===== config.mk =====
export PLATFORM = asap7
export DESIGN_NAME = clint_ctrl
export DESIGN_NICKNAME = d
export VERILOG_FILES = /design/src/rtl/clint_ctrl_pkg.sv /design/src/rtl/clint_ctrl.sv
export SDC_FILE = /design/constraint.sdc
export NUM_CORES = 1
export LEC_CHECK = 0
export ABC_AREA = 1
export BUFFER_PORTS_ARGS = -buffer_cell BUFx4_ASAP7_75t_R
export CORE_MARGIN = 2
export CORE_UTILIZATION = 45
export CORNER = BC
export CTS_CLUSTER_DIAMETER = 8
export DETAILED_ROUTE_END_ITERATION = 10
export PLACE_DENSITY = 0.88
export SLEW_MARGIN = 5
export SYNTH_ARGS = -nofsm -noshare
export SYNTH_HDL_FRONTEND = slang
export SYNTH_SLANG_ARGS = --single-unit

===== constraint.sdc =====
# times in ps, capacitances in fF
create_clock -name clk -period 263 [get_ports clk]
set_input_delay 0 -clock clk [delete_from_list [all_inputs] [get_ports clk]]
set_output_delay 0 -clock clk [all_outputs]
set_load 5 [all_outputs]

===== src/rtl/clint_ctrl_pkg.sv =====
// Shared definitions for the core-local interrupt controller: widths, CSR
// addresses, FSM state encodings, default cause codes and mstatus bit indices.
package clint_ctrl_pkg;

    localparam int CPU_WIDTH      = 32;
    localparam int CSR_ADDR_WIDTH = 12;

    localparam logic [CSR_ADDR_WIDTH-1:0] CSR_MSTATUS = 12'h300;
    localparam logic [CSR_ADDR_WIDTH-1:0] CSR_MTVEC   = 12'h305;
    localparam logic [CSR_ADDR_WIDTH-1:0] CSR_MEPC    = 12'h341;
    localparam logic [CSR_ADDR_WIDTH-1:0] CSR_MCAUSE  = 12'h342;

    typedef enum logic [2:0] {
        S_IDLE      = 3'd0,
        S_W_MEPC    = 3'd1,
        S_W_MSTATUS = 3'd2,
        S_W_MCAUSE  = 3'd3,
        S_W_MRET    = 3'd4
    } clint_state_e;

    localparam logic [CPU_WIDTH-1:0] CAUSE_ECALL_DEF  = 32'd11;
    localparam logic [CPU_WIDTH-1:0] CAUSE_EBREAK_DEF = 32'd3;
    localparam logic [CPU_WIDTH-1:0] CAUSE_TIMER_DEF  = 32'h8000_0007;

    localparam int MIE_BIT_DEF  = 3;
    localparam int MPIE_BIT_DEF = 7;

endpackage


===== src/rtl/clint_ctrl.sv =====
// Core-local trap/interrupt controller. Detects ecall, ebreak, the timer
// interrupt and mret in EX, stalls the pipeline, sequences the mepc/mstatus/
// mcause writes on the CLINT CSR port and redirects fetch.
module clint_ctrl
    import clint_ctrl_pkg::*;
#(
    parameter logic [CPU_WIDTH-1:0] CAUSE_ECALL  = CAUSE_ECALL_DEF,
    parameter logic [CPU_WIDTH-1:0] CAUSE_EBREAK = CAUSE_EBREAK_DEF,
    parameter logic [CPU_WIDTH-1:0] CAUSE_TIMER  = CAUSE_TIMER_DEF,
    parameter int                   MIE_BIT      = MIE_BIT_DEF,
    parameter int                   MPIE_BIT     = MPIE_BIT_DEF
) (
    input  logic                      clk,
    input  logic                      rst_n,
    input  logic                      inst_valid_i,
    input  logic [CPU_WIDTH-1:0]      inst_addr_i,
    input  logic                      ecall_i,
    input  logic                      ebreak_i,
    input  logic                      mret_i,
    input  logic                      jump_flag_i,
    input  logic [CPU_WIDTH-1:0]      jump_addr_i,
    input  logic                      timer_int_i,
    input  logic [CPU_WIDTH-1:0]      csr_mtvec_i,
    input  logic [CPU_WIDTH-1:0]      csr_mepc_i,
    input  logic [CPU_WIDTH-1:0]      csr_mstatus_i,
    output logic                      hold_flag_o,
    output logic                      clint_csr_wr_en_o,
    output logic [CSR_ADDR_WIDTH-1:0] clint_csr_wr_adder_o,
    output logic [CPU_WIDTH-1:0]      clint_csr_wr_data_o,
    output logic                      int_assert_o,
    output logic [CPU_WIDTH-1:0]      int_addr_o
);

    localparam logic [CPU_WIDTH-1:0] INST_BYTES = 4;

    clint_state_e           state, state_next;
    logic [CPU_WIDTH-1:0]   ret_q, cause_q;
    logic                   trap_take, mret_take;
    logic [CPU_WIDTH-1:0]   ret_next, cause_next;
    logic [CPU_WIDTH-1:0]   mstatus_trap, mstatus_mret;

    // Event arbitration in IDLE; rst_n gates it so no output leaks during reset.
    // A timer trap lets the EX instruction retire, so the return address is
    // its successor (or its jump target).
    always_comb begin
        trap_take  = 1'b0;
        mret_take  = 1'b0;
        ret_next   = inst_addr_i;
        cause_next = CAUSE_ECALL;
        if (rst_n && state == S_IDLE && inst_valid_i) begin
            if (ecall_i) begin
                trap_take  = 1'b1;
                cause_next = CAUSE_ECALL;
            end else if (ebreak_i) begin
                trap_take  = 1'b1;
                cause_next = CAUSE_EBREAK;
            end else if (timer_int_i && csr_mstatus_i[MIE_BIT]) begin
                trap_take  = 1'b1;
                cause_next = CAUSE_TIMER;
                ret_next   = jump_flag_i ? jump_addr_i : inst_addr_i + INST_BYTES;
            end else if (mret_i) begin
                mret_take  = 1'b1;
            end
        end
    end

    // State register plus return-address/cause latches captured on trap entry.
    always_ff @(posedge clk or negedge rst_n) begin
        if (!rst_n) begin
            state   <= S_IDLE;
            ret_q   <= '0;
            cause_q <= '0;
        end else begin
            state <= state_next;
            if (trap_take) begin
                ret_q   <= ret_next;
                cause_q <= cause_next;
            end
        end
    end

    // Next-state logic: trap walks mepc -> mstatus -> mcause, mret is one step.
    always_comb begin
        state_next = state;
        case (state)
            S_IDLE: begin
                if (trap_take)      state_next = S_W_MEPC;
                else if (mret_take) state_next = S_W_MRET;
            end
            S_W_MEPC:    state_next = S_W_MSTATUS;
            S_W_MSTATUS: state_next = S_W_MCAUSE;
            S_W_MCAUSE:  state_next = S_IDLE;
            S_W_MRET:    state_next = S_IDLE;
            default:     state_next = S_IDLE;
        endcase
    end

    // mstatus images: trap stacks MIE into MPIE and masks; mret restores MIE.
    always_comb begin
        mstatus_trap           = csr_mstatus_i;
        mstatus_trap[MPIE_BIT] = csr_mstatus_i[MIE_BIT];
        mstatus_trap[MIE_BIT]  = 1'b0;
        mstatus_mret           = csr_mstatus_i;
        mstatus_mret[MIE_BIT]  = csr_mstatus_i[MPIE_BIT];
        mstatus_mret[MPIE_BIT] = 1'b1;
    end

    // Output decode per state; everything defaults to zero.
    always_comb begin
        hold_flag_o          = 1'b0;
        clint_csr_wr_en_o    = 1'b0;
        clint_csr_wr_adder_o = '0;
        clint_csr_wr_data_o  = '0;
        int_assert_o         = 1'b0;
        int_addr_o           = '0;
        case (state)
            S_IDLE: begin
                hold_flag_o = trap_take | mret_take;
            end
            S_W_MEPC: begin
                hold_flag_o          = 1'b1;
                clint_csr_wr_en_o    = 1'b1;
                clint_csr_wr_adder_o = CSR_MEPC;
                clint_csr_wr_data_o  = ret_q;
            end
            S_W_MSTATUS: begin
                hold_flag_o          = 1'b1;
                clint_csr_wr_en_o    = 1'b1;
                clint_csr_wr_adder_o = CSR_MSTATUS;
                clint_csr_wr_data_o  = mstatus_trap;
            end
            S_W_MCAUSE: begin
                hold_flag_o          = 1'b1;
                clint_csr_wr_en_o    = 1'b1;
                clint_csr_wr_adder_o = CSR_MCAUSE;
                clint_csr_wr_data_o  = cause_q;
                int_assert_o         = 1'b1;
                int_addr_o           = csr_mtvec_i;
            end
            S_W_MRET: begin
                hold_flag_o          = 1'b1;
                clint_csr_wr_en_o    = 1'b1;
                clint_csr_wr_adder_o = CSR_MSTATUS;
                clint_csr_wr_data_o  = mstatus_mret;
                int_assert_o         = 1'b1;
                int_addr_o           = csr_mepc_i;
            end
            default: ;
        endcase
    end

endmodule


==> reports/qor.yml, run 1 <==
outcome:
  status: "finished clean"
hold_path:
  worstHoldPathType: "in -> reg"
  whs_path_depth: 4
setup_path:
  cp-end-kind: "output port"
  crit_path_start_kind: "register"
  r2r_cells: 9
  crit_fanout: 11
  crit_path_cell_trace: "NAND3x1, NOR2x1, NAND2x2, INVx1, OR4x1, BUFx4"
  required_ps: 263
  arrival_ps: 256
  critPathMaxStageDelay_ps: 65
  critPathKind: "reg -> out"
  crit_slowest_cell: "DFFASRHQNx1"
layout:
  drive_gt1_share_pct: 47.4
  antenna_cells: 0
  final_area_um2: 102
  n_fill_cell: 649
  nNetsFinal: 1122
  utilization_pct: 71.8
  instances_no_fill: 1042
  syn_to_final_growth_pct: 56.3
cts:
  h-tree-depth: 2
  clock_sinks: 38
  root_buffer: "BUFx4"
  clk_latency_ps: 42
  numCtsBuffers: 5
  cts_tree: "done"
  clockBufferDepth: 2
  clkTransAtPathRegs_ps: 18
route:
  drc: 0
  drtIter0Drc: 199
  vias: 7222
  ant_nets: 0
  vias_per_cell: 6.93
  wl_per_cell_um: 2.46
  dr.pass1.iters: 4
  drt_wl_total_um: 2560
synth:
  synthArstFlopShare_pct: 100
  synthFlopType: "DFFASRHQNx1"
  synth-compound-area-share_pct: 30.8
  syn_area_um2: 65.4
  ys_top_cells_by_count: "NAND2x1 (73), NOR2x1 (63), INVx1 (61)"
  synthAdderAreaFrac_pct: 0
  yosys.area_share.simple_pct: 34.6
  synth_seq_cells: 38
  yosysUniqueCellTypes: 30
  netlist_instances: 569
  post-synth-top-area-cell: "DFFASRHQNx1"
  synth_comb_area_leader: "simple AND/OR/NAND/NOR gates"
  yosysMostFrequentCell: "NAND2x1"
  ys.warnings.count: 1
  synth_top_area_share_pct: 22.0
  seq_area_frac_synth_pct: 22.0
  synth_area_leaders: "DFFASRHQNx1 (22%), AO32x1 (10%), AOI21x1 (10%)"
  avgSynthCellArea_um2: 0.115
  synth_xor_area_share_pct: 1.72
timing:
  worst_hold_slack_ps: 0.227
  worst_slew_pin_slew_ps: 88.7
  final.min_clock_period_ps: 256
  relSlewSlack_pct: 72.3
  max_freq_ghz: 3.90
  rsz0062_at_grt: "false"
  tns_ps: 0
  slew_violations: 0
  finalCritPeriodShare_pct: 97.4
  final-setup-viol-count: 0
  layout_setup_ws_ps: 6.80
  finalClockSkew_ps: 2.29
  hold_viol: 0
global_routing:
  grt_overflow: 0
  grt_max_degree: 39
  grt_pass1_wl_um: 3830
  grt_util_m4_pct: 4.67
  grt_util_m3_pct: 22.7
  top_usage_layer: "M2"
  gr-usage-m2_pct: 24.3
  grt.total_usage_pct: 11.6
  grt_pass1_vias: 6741
die:
  rows: 44
  core_um2: 142
  start_util_pct: 45.9
  die-area_um2: 258
  die_x_um: 16.1
  fp.dieH_um: 16.1
  io_pins: 247
power_and_ir_drop:
  vdd_drop_max_mv: 5.78
  p_total_mw: 2.17
  p_per_area_nw_per_um2: 21200
  p_leak_nw: 60.9
place:
  gp_congestion: 0.599
  port_buffers: 239
  dp_cells: 902
  pre_cts_ws_ps: 31.7
  placed_area_um2: 91.5
  dpl.hpwl_um: 1940
flow_run:
  cap_viol_max_count: 0
## sequential cells by signal, indices dropped and copies added, names as in the netlist
name     flops
state        3
ret_q       32
cause_q      3
## placed cells by master, fill, tap and decap left out, types with 4 or more instances in the layout
| cell | n |
|---|---|
| AND2x2 | 37 |
| AND3x1 | 9 |
| AO21x1 | 42 |
| AO221x1 | 6 |
| AO32x1 | 58 |
| AOI21x1 | 57 |
| AOI22x1 | 4 |
| BUFx2 | 131 |
| BUFx3 | 8 |
| BUFx4 | 244 |
| DFFASRHQNx1 | 38 |
| INVx1 | 61 |
| NAND2x1 | 72 |
| NAND2x2 | 6 |
| NAND3x1 | 24 |
| NOR2x1 | 63 |
| NOR2x2 | 6 |
| OAI21x1 | 14 |
| OR4x1 | 6 |
| TIEHIx1 | 38 |
| TIELOx1 | 7 |
| XOR2x2 | 6 |
## per-layer routing
| metal | wire [µm] | up-vias |
|---|---|---|
| M7 | 0 | - |
| M6 | 0 | 0 |
| M5 | 167 | 0 |
| M4 | 379 | 138 |
| M3 | 1190 | 701 |
| M2 | 828 | 3706 |
| M1 | - | 2677 |
## what timing repair did
action                                 in CTS  in global routing
hold buffers                              131                  0
setup endpoints to repair                   0                 48
resized for setup                           0                  3
endpoints found under the hold margin      72                  0
setup buffers                               0                  1
## kinds of logic after synthesis
kind of cell    count (synthesis)
flops                          38
other cells                     2
buf+inv                       114
xor+xnor                        7
compound gates                181
simple gates                  227
## critical path: cells and delay by family, from the launching register on
family / cells / cell delay [ps]
buf+inv: 2 / 45
flops: 1 / 65
simple gates: 4 / 99
## final cells by class
cell class,instances,area (µm²),area share (%)
flip-flops and latches,38,14.4,14.1
multi-input cells,416,44.2,43.2
clock buffers,7,0.977,0.955
inverters,66,2.99,2.92
repair buffers,382,35.2,34.4
well taps,88,2.57,2.51
tie cells,45,1.97,1.92
## final timing paths
path                            slack (ps)   startpoint           to
min in group asynchronous               10        rst_n    ret_q[26]
worst max-delay path                     7     state[2]  hold_flag_o
worst max register to register          11     state[2]    ret_q[16]
worst min register to register          40     ret_q[4]     ret_q[4]
max in group asynchronous              234        rst_n    ret_q[15]
worst min-delay path                   0.2  jump_flag_i     ret_q[8]
## power breakdown
group | internal (mW) | switching [mW] | total (mW)
clock network | 0.0968 | 0.0784 | 0.175
registers | 0.369 | 0.0764 | 0.445
logic | 0.742 | 0.810 | 1.55
total | 1.21 | 0.965 | 2.17
(Power assumes the default switching activity.)
==> inputs of run 2 (changes only) <==
--- a/config.mk
+++ b/config.mk
@@ -13,6 +13,7 @@
 export CTS_CLUSTER_DIAMETER = 8
 export DETAILED_ROUTE_END_ITERATION = 10
 export PLACE_DENSITY = 0.88
+export REMOVE_ABC_BUFFERS = 1
 export SLEW_MARGIN = 5
 export SYNTH_ARGS = -nofsm -noshare
 export SYNTH_HDL_FRONTEND = slang
==> run 2 against run 1 <==
Sequential cell count unchanged. Highest routed layer unchanged. Maximum frequency fell by 0.20%. Clock skew is 0.60 ps higher. Hold slack better by 0.26 ps. Cell area is 0.71% higher. Clock power decreased by 20%. Sequential power fell by 2%. Core utilization is 0.51 points higher. Largest power group unchanged. Combinational power about the same. Via count grew 2.5%.
==> reports/qor.yml, run 2 (same netlist as run 1, synthesis figures left out) <==
outcome:
  status: "finished clean"
route:
  ant_nets: 0  # unchanged
  drt_wl_total_um: 2550  # -0.39%
  m2_length_um: 769  # -7.1%
  vias_per_cell: 7.01  # +1.1%
  wl_m3_um: 1240  # +4.2%
  drtIter0Drc: 121  # -39%
  vias: 7401  # +2.5%
  dr.pass1.iters: 4  # unchanged
  drc: 0  # unchanged
  wl_m4_um: 331  # -13%
  wl_per_cell_um: 2.42  # -1.7%
power_and_ir_drop:
  clkPwrFrac_pct: 6.5  # -1.6 points
  power_frac_seq_pct: 20.3  # -0.2 points
  p_leak_nw: 61.5  # +0.94%
  swShare_pct: 45.4  # +0.99 points
  netSwitchingPower_uw: 970  # +0.57%
  p_per_area_nw_per_um2: 20800  # -2.3%
  p_int_mw: 1.17  # -3.4%
  power_frac_comb_pct: 73.1  # +1.7 points
  p_total_mw: 2.14  # -1.6%
  vdd_drop_max_mv: 7.53  # +30%
place:
  port_buffers: 239  # unchanged
  dpl.hpwl_um: 1880  # -3.0%
  pre_cts_ws_ps: 34.2  # +2.50 ps
  gp_congestion: 0.627  # +4.6%
die:
  start_util_pct: 45.9  # unchanged
  die-area_um2: 258  # unchanged
  io_pins: 247  # unchanged
  fp.dieH_um: 16.1  # unchanged
  core_um2: 142  # unchanged
  die_x_um: 16.1  # unchanged
  rows: 44  # unchanged
global_routing:
  grt_overflow: 0  # unchanged
  grt_max_degree: 64  # +64%
  grt_pass1_wl_um: 3860  # +0.57%
  grt.total_usage_pct: 11.6  # about the same
  grt_pass1_vias: 6992  # +3.7%
timing:
  final-setup-viol-count: 0  # unchanged
  hold_viol: 0  # unchanged
  slew_violations: 0  # unchanged
  rsz0062_at_grt: "false"
  worst_slew_pin_slew_ps: 95.9  # +7.18 ps
  relSlewSlack_pct: 70.0  # -2.2 points
  finalClockSkew_ps: 2.89  # +0.601 ps
  max_freq_ghz: 3.90  # -0.20%
  final.min_clock_period_ps: 257  # +0.509 ps
  layout_setup_ws_ps: 6.29  # -0.509 ps
  finalCritPeriodShare_pct: 97.6  # +0.19 points
layout:
  nNetsFinal: 1135  # +1.2%
  top_regs: "ret_q (32), cause_q (3), state (3)"
  antenna_cells: 0  # unchanged
  syn_to_final_growth_pct: 57.5
  largest_reg_flops: 32  # unchanged
  final_common_cell: "BUFx4"
  regMostFlops: "ret_q"
  drive_gt1_share_pct: 48.1  # +0.76 points
  mostFrequentLayoutCells: "BUFx4 (244), BUFx2 (142), NAND2x1 (72)"
cts:
  clkTransAtPathRegs_ps: 20  # +2 ps
  h-tree-depth: 2  # unchanged
  root_buffer: "BUFx4"
  clk_latency_ps: 43  # about the same
  numCtsBuffers: 5  # unchanged
  clock_sinks: 38  # unchanged
  cts_tree: "done"
  clockBufferDepth: 2  # unchanged
setup_path:
  required_ps: 263  # about the same
  arrival_ps: 257  # about the same
  cp-startpoint: "state[0]"
  crit_cells: 6  # unchanged
  crit-reg2reg-launch: "state[0]"
  critPathMaxStageDelay_ps: 62  # -3 ps
  cp-end-kind: "output port"
  crit_slowest_cell: "DFFASRHQNx1"
  worstReg2RegEnd: "ret_q[21]"
  critPathKind: "reg -> out"
  reg2reg_setup_slack_ps: 17  # +6 ps
  crit_end: "hold_flag_o"
  critPathBufInv: 2  # unchanged
  crit_path_start_kind: "register"
  r2r_cells: 10  # +1
  crit_family: "simple AND/OR/NAND/NOR gates"
  crit_fanout: 20  # +9
  crit_path_cell_trace: "NAND3x1, NOR2x1, NAND2x2, INVx1, OR4x1, BUFx4"
flow_run:
  cap_viol_max_count: 0  # unchanged
hold_path:
  worstHoldPathType: "in -> reg"
-- run 2: cell count changes in the layout (fill, tap and decap cells not counted), sizes merged --
cell | previous run | this run
INV | 66 | 69
BUF | 389 | 400
-- run 2: power by group through the flow --
stage / sequential [mW] / combinational, mW / clock (mW)
after floorplan: 0.449 / 0.865 / 0
after global placement: 0.444 / 1.39 / 0
after detailed placement: 0.443 / 1.40 / 0
after CTS: 0.433 / 1.55 / 0.140
after global routing: 0.440 / 1.61 / 0.146
final: 0.435 / 1.56 / 0.140
-- run 2: area by class of cell --
cell class                      count  area, µm²
Sequential cell                    38       14.4
Inverter                           66       2.99
Multi-Input combinational cell    416       44.2
Fill cell                         661       39.4
Clock buffer                        5      0.510
Clock inverter                      3      0.248
Timing Repair Buffer              395       36.1
Tie cell                           45       1.97
Tap cell                           88       2.57
-- run 2: worst min-delay path by stage --
stage / slack, ps / to / from / cells after the start
final: 0.5 / ret_q[5] / jump_addr_i[5] / 5
after global routing: 0.8 / ret_q[5] / jump_addr_i[5] / 5
after CTS: 0.2 / ret_q[5] / inst_addr_i[5] / 5
after detailed placement: 22 / ret_q[17] / jump_addr_i[17] / 3
after global placement: 21 / ret_q[12] / jump_addr_i[12] / 3
after floorplan: -17 / cause_q[1] / rst_n / 0
-- run 2: what timing repair did --
item / 4_1_cts / 5_1_grt
setup endpoints to repair: 35 / 18
hold buffers: 142 / 0
resized for setup: 0 / 2
setup buffers: 3 / 0
gates cloned: 0 / 1
hold endpoints to repair: 73 / 0
-- run 2: metal layers --
| layer | vias to the layer above | share of wire [%] | GRT usage [%] |
|---|---|---|---|
| M4 | 193 | 13 | 4.07 |
| M2 | 3828 | 30 | 22.9 |
| M3 | 676 | 48 | 24.0 |
| M6 | 0 | 0 | 0 |
| M7 | - | 0 | 0 |
| M1 | 2704 | - | - |
| M5 | 0 | 8.4 | 5.26 |
-- run 2: metrics by stage --
step                util, %  instances  area, µm²  setup TNS [ps]  hold WS (ps)
floorplan                 -        564       63.3           -3558         -16.9
global placement       64.2        902       91.5               0          21.0
detailed placement     64.2        902       91.5               0          21.5
CTS                    72.2       1055        103               0         0.186
global route           72.3       1056        103               0         0.759
finish                 72.3       1056        103               0         0.487
-- run 2: worst min-delay path, stage by stage --
cell and delay [ps]:
BUFx4 15, AND2x2 13, AO21x1 13, AOI21x1 9
OAI21x1 7
==> inputs of run 3 (changes only) <==
--- a/config.mk
+++ b/config.mk
@@ -8,11 +8,11 @@
 export ABC_AREA = 1
 export BUFFER_PORTS_ARGS = -buffer_cell BUFx4_ASAP7_75t_R
 export CORE_MARGIN = 2
-export CORE_UTILIZATION = 45
+export CORE_UTILIZATION = 49
 export CORNER = BC
 export CTS_CLUSTER_DIAMETER = 8
 export DETAILED_ROUTE_END_ITERATION = 10
-export PLACE_DENSITY = 0.88
+export PLACE_DENSITY = 0.93
 export REMOVE_ABC_BUFFERS = 1
 export SLEW_MARGIN = 5
 export SYNTH_ARGS = -nofsm -noshare
==> constraint.sdc (replaced) <==
# times in ps, capacitances in fF
create_clock -name clk -period 260 [get_ports clk]
set_input_delay 0 -clock clk [delete_from_list [all_inputs] [get_ports clk]]
set_output_delay 0 -clock clk [all_outputs]
set_load 5 [all_outputs]
==> run 3 against run 2 <==
Clock skew down 0.57 ps. Worst setup slack worse by 3.4 ps. Power up 2.7%. Register-to-register slack worse by 13 ps. Largest cell class unchanged. Largest power group unchanged.
==> reports/qor.yml, run 3 (same netlist as run 1, synthesis figures left out) <==
setup_path:
  r2r_cells: 9  # -1
  arrival_ps: 257  # about the same
  required_ps: 260  # -3 ps
  critPathKind: "reg -> out"
  crit_path_start_kind: "register"
  crit_fanout: 14  # -30%
  cp-end-kind: "output port"
global_routing:
  grt_pass1_wl_um: 4070  # +5.6%
  grt.total_usage_pct: 13.0  # +1.4 points
  grt_max_degree: 48  # -25%
  grt_overflow: 0  # unchanged
  grt_pass1_vias: 7269  # +4.0%
place:
  placed_area_um2: 91.2  # -0.29%
  dpl.hpwl_um: 1910  # +1.4%
  port_buffers: 239  # unchanged
  gp_congestion: 0.605  # -3.5%
  pre_cts_ws_ps: 26.6  # -7.64 ps
  dp_cells: 897  # -0.55%
hold_path:
  whs_path_depth: 6  # +1
  worstHoldPathType: "in -> reg"
die:
  die_x_um: 15.6  # -3.1%
  core_um2: 130  # -8.4%
  start_util_pct: 50.2  # +4.2 points
  rows: 42  # -4.5%
  fp.dieH_um: 15.6  # -3.1%
  die-area_um2: 242  # -6.2%
  io_pins: 247  # unchanged
timing:
  final-setup-viol-count: 0  # unchanged
  worst_slew_pin_slew_ps: 106  # +9.86 ps
  layout_setup_ws_ps: 2.87  # -3.43 ps
  finalCritPeriodShare_pct: 98.9
  tns_ps: 0  # unchanged
  finalClockSkew_ps: 2.32  # -0.567 ps
  slew_violations: 0  # unchanged
  worst_hold_slack_ps: 0.0866  # -0.400 ps
  max_freq_ghz: 3.89
  relSlewSlack_pct: 66.9  # -3.1 points
  final.min_clock_period_ps: 257
  hold_viol: 0  # unchanged
cts:
  clk_latency_ps: 42  # about the same
  clkTransAtPathRegs_ps: 19  # about the same
  numCtsBuffers: 5  # unchanged
  clock_sinks: 38  # unchanged
  root_buffer: "BUFx4"
  h-tree-depth: 2  # unchanged
  cts_tree: "done"
  clockBufferDepth: 2  # unchanged
route:
  drt_wl_total_um: 2710  # +6.0%
  drtIter0Drc: 229  # +89%
  vias_per_cell: 7.35  # +4.8%
  ant_nets: 0  # unchanged
  wl_per_cell_um: 2.60  # +7.7%
  dr.pass1.iters: 4  # unchanged
  vias: 7641  # +3.2%
  drc: 0  # unchanged
layout:
  utilization_pct: 78.4  # +6.0 points
  top_regs: "ret_q (32), cause_q (3), state (3)"
  antenna_cells: 0  # unchanged
  nNetsFinal: 1123  # -1.1%
  largest_reg_flops: 32  # unchanged
  drive_gt1_share_pct: 47.5  # -0.65 points
  instances_no_fill: 1040  # -1.5%
  syn_to_final_growth_pct: 56.2
  mostFrequentLayoutCells: "BUFx4 (244), BUFx2 (131), NAND2x1 (72)"
  regMostFlops: "ret_q"
  final_area_um2: 102  # -0.78%
  final_common_cell: "BUFx4"
power_and_ir_drop:
  p_leak_nw: 61.0  # -0.84%
  p_total_mw: 2.20  # +2.7%
  vdd_drop_max_mv: 7.13  # -5.2%
  p_per_area_nw_per_um2: 21500  # +3.5%
outcome:
  status: "finished clean"
flow_run:
  cap_viol_max_count: 0  # unchanged
-- run 3: cell types whose count changed in the layout (fill, tap and decap cells not counted), sizes merged --
cell,change
BUF,-10
INV,-2
-- run 3: metal layers --
layer	routed length, µm	global-route usage [%]	vias up
M1	-	-	2680
M2	765	25.0	3877
M3	1300	26.7	901
M4	411	5.02	179
M5	225	6.56	2
M6	0	0	2
M7	3	0.164	-
-- run 3: cell type report --
cell class / instances / area [µm²]
fillers: 526 / 28.2
clock buffers: 7 / 0.977
repair buffers: 383 / 35.2
clock inverters: 1 / 0.0729
well taps: 84 / 2.45
multi-input cells: 416 / 44.1
tie cells: 45 / 1.97
flip-flops and latches: 38 / 14.4
inverters: 66 / 2.99
-- run 3: path summary, 6_finish.rpt --
| kind | start | end | slack, ps |
|---|---|---|---|
| hold / removal | jump_addr_i[3] | ret_q[3] | 0.09 |
| hold reg to reg | ret_q[4] | ret_q[4] | 39 |
| setup / recovery | state[2] | hold_flag_o | 3 |
| min in group asynchronous | rst_n | ret_q[23] | 2 |
| max in group asynchronous | rst_n | ret_q[7] | 223 |
| setup reg to reg | state[2] | ret_q[14] | 5 |
-- run 3: power by group --
| group | switching [mW] | leakage, nW | internal [mW] |
|---|---|---|---|
| Sequential | 0.0705 | 4.58 | 0.373 |
| Combinational | 0.828 | 55.5 | 0.741 |
| Clock | 0.0832 | 0.886 | 0.0999 |
-- run 3: worst max-delay path, cell delays in order, from the launching register on --
cell         delay, ps
DFFASRHQNx1         60
NAND3x1             25
NOR2x1              18
NAND2x2             27
INVx1               26
OR4x1               31
BUFx4               23
-- run 3: repair_timing --
item,CTS,global route
endpoints found under the hold margin,72,0
hold buffers,131,0
setup endpoints to repair,22,23
cloned,0,1
setup buffers,1,2
resized for setup,0,1
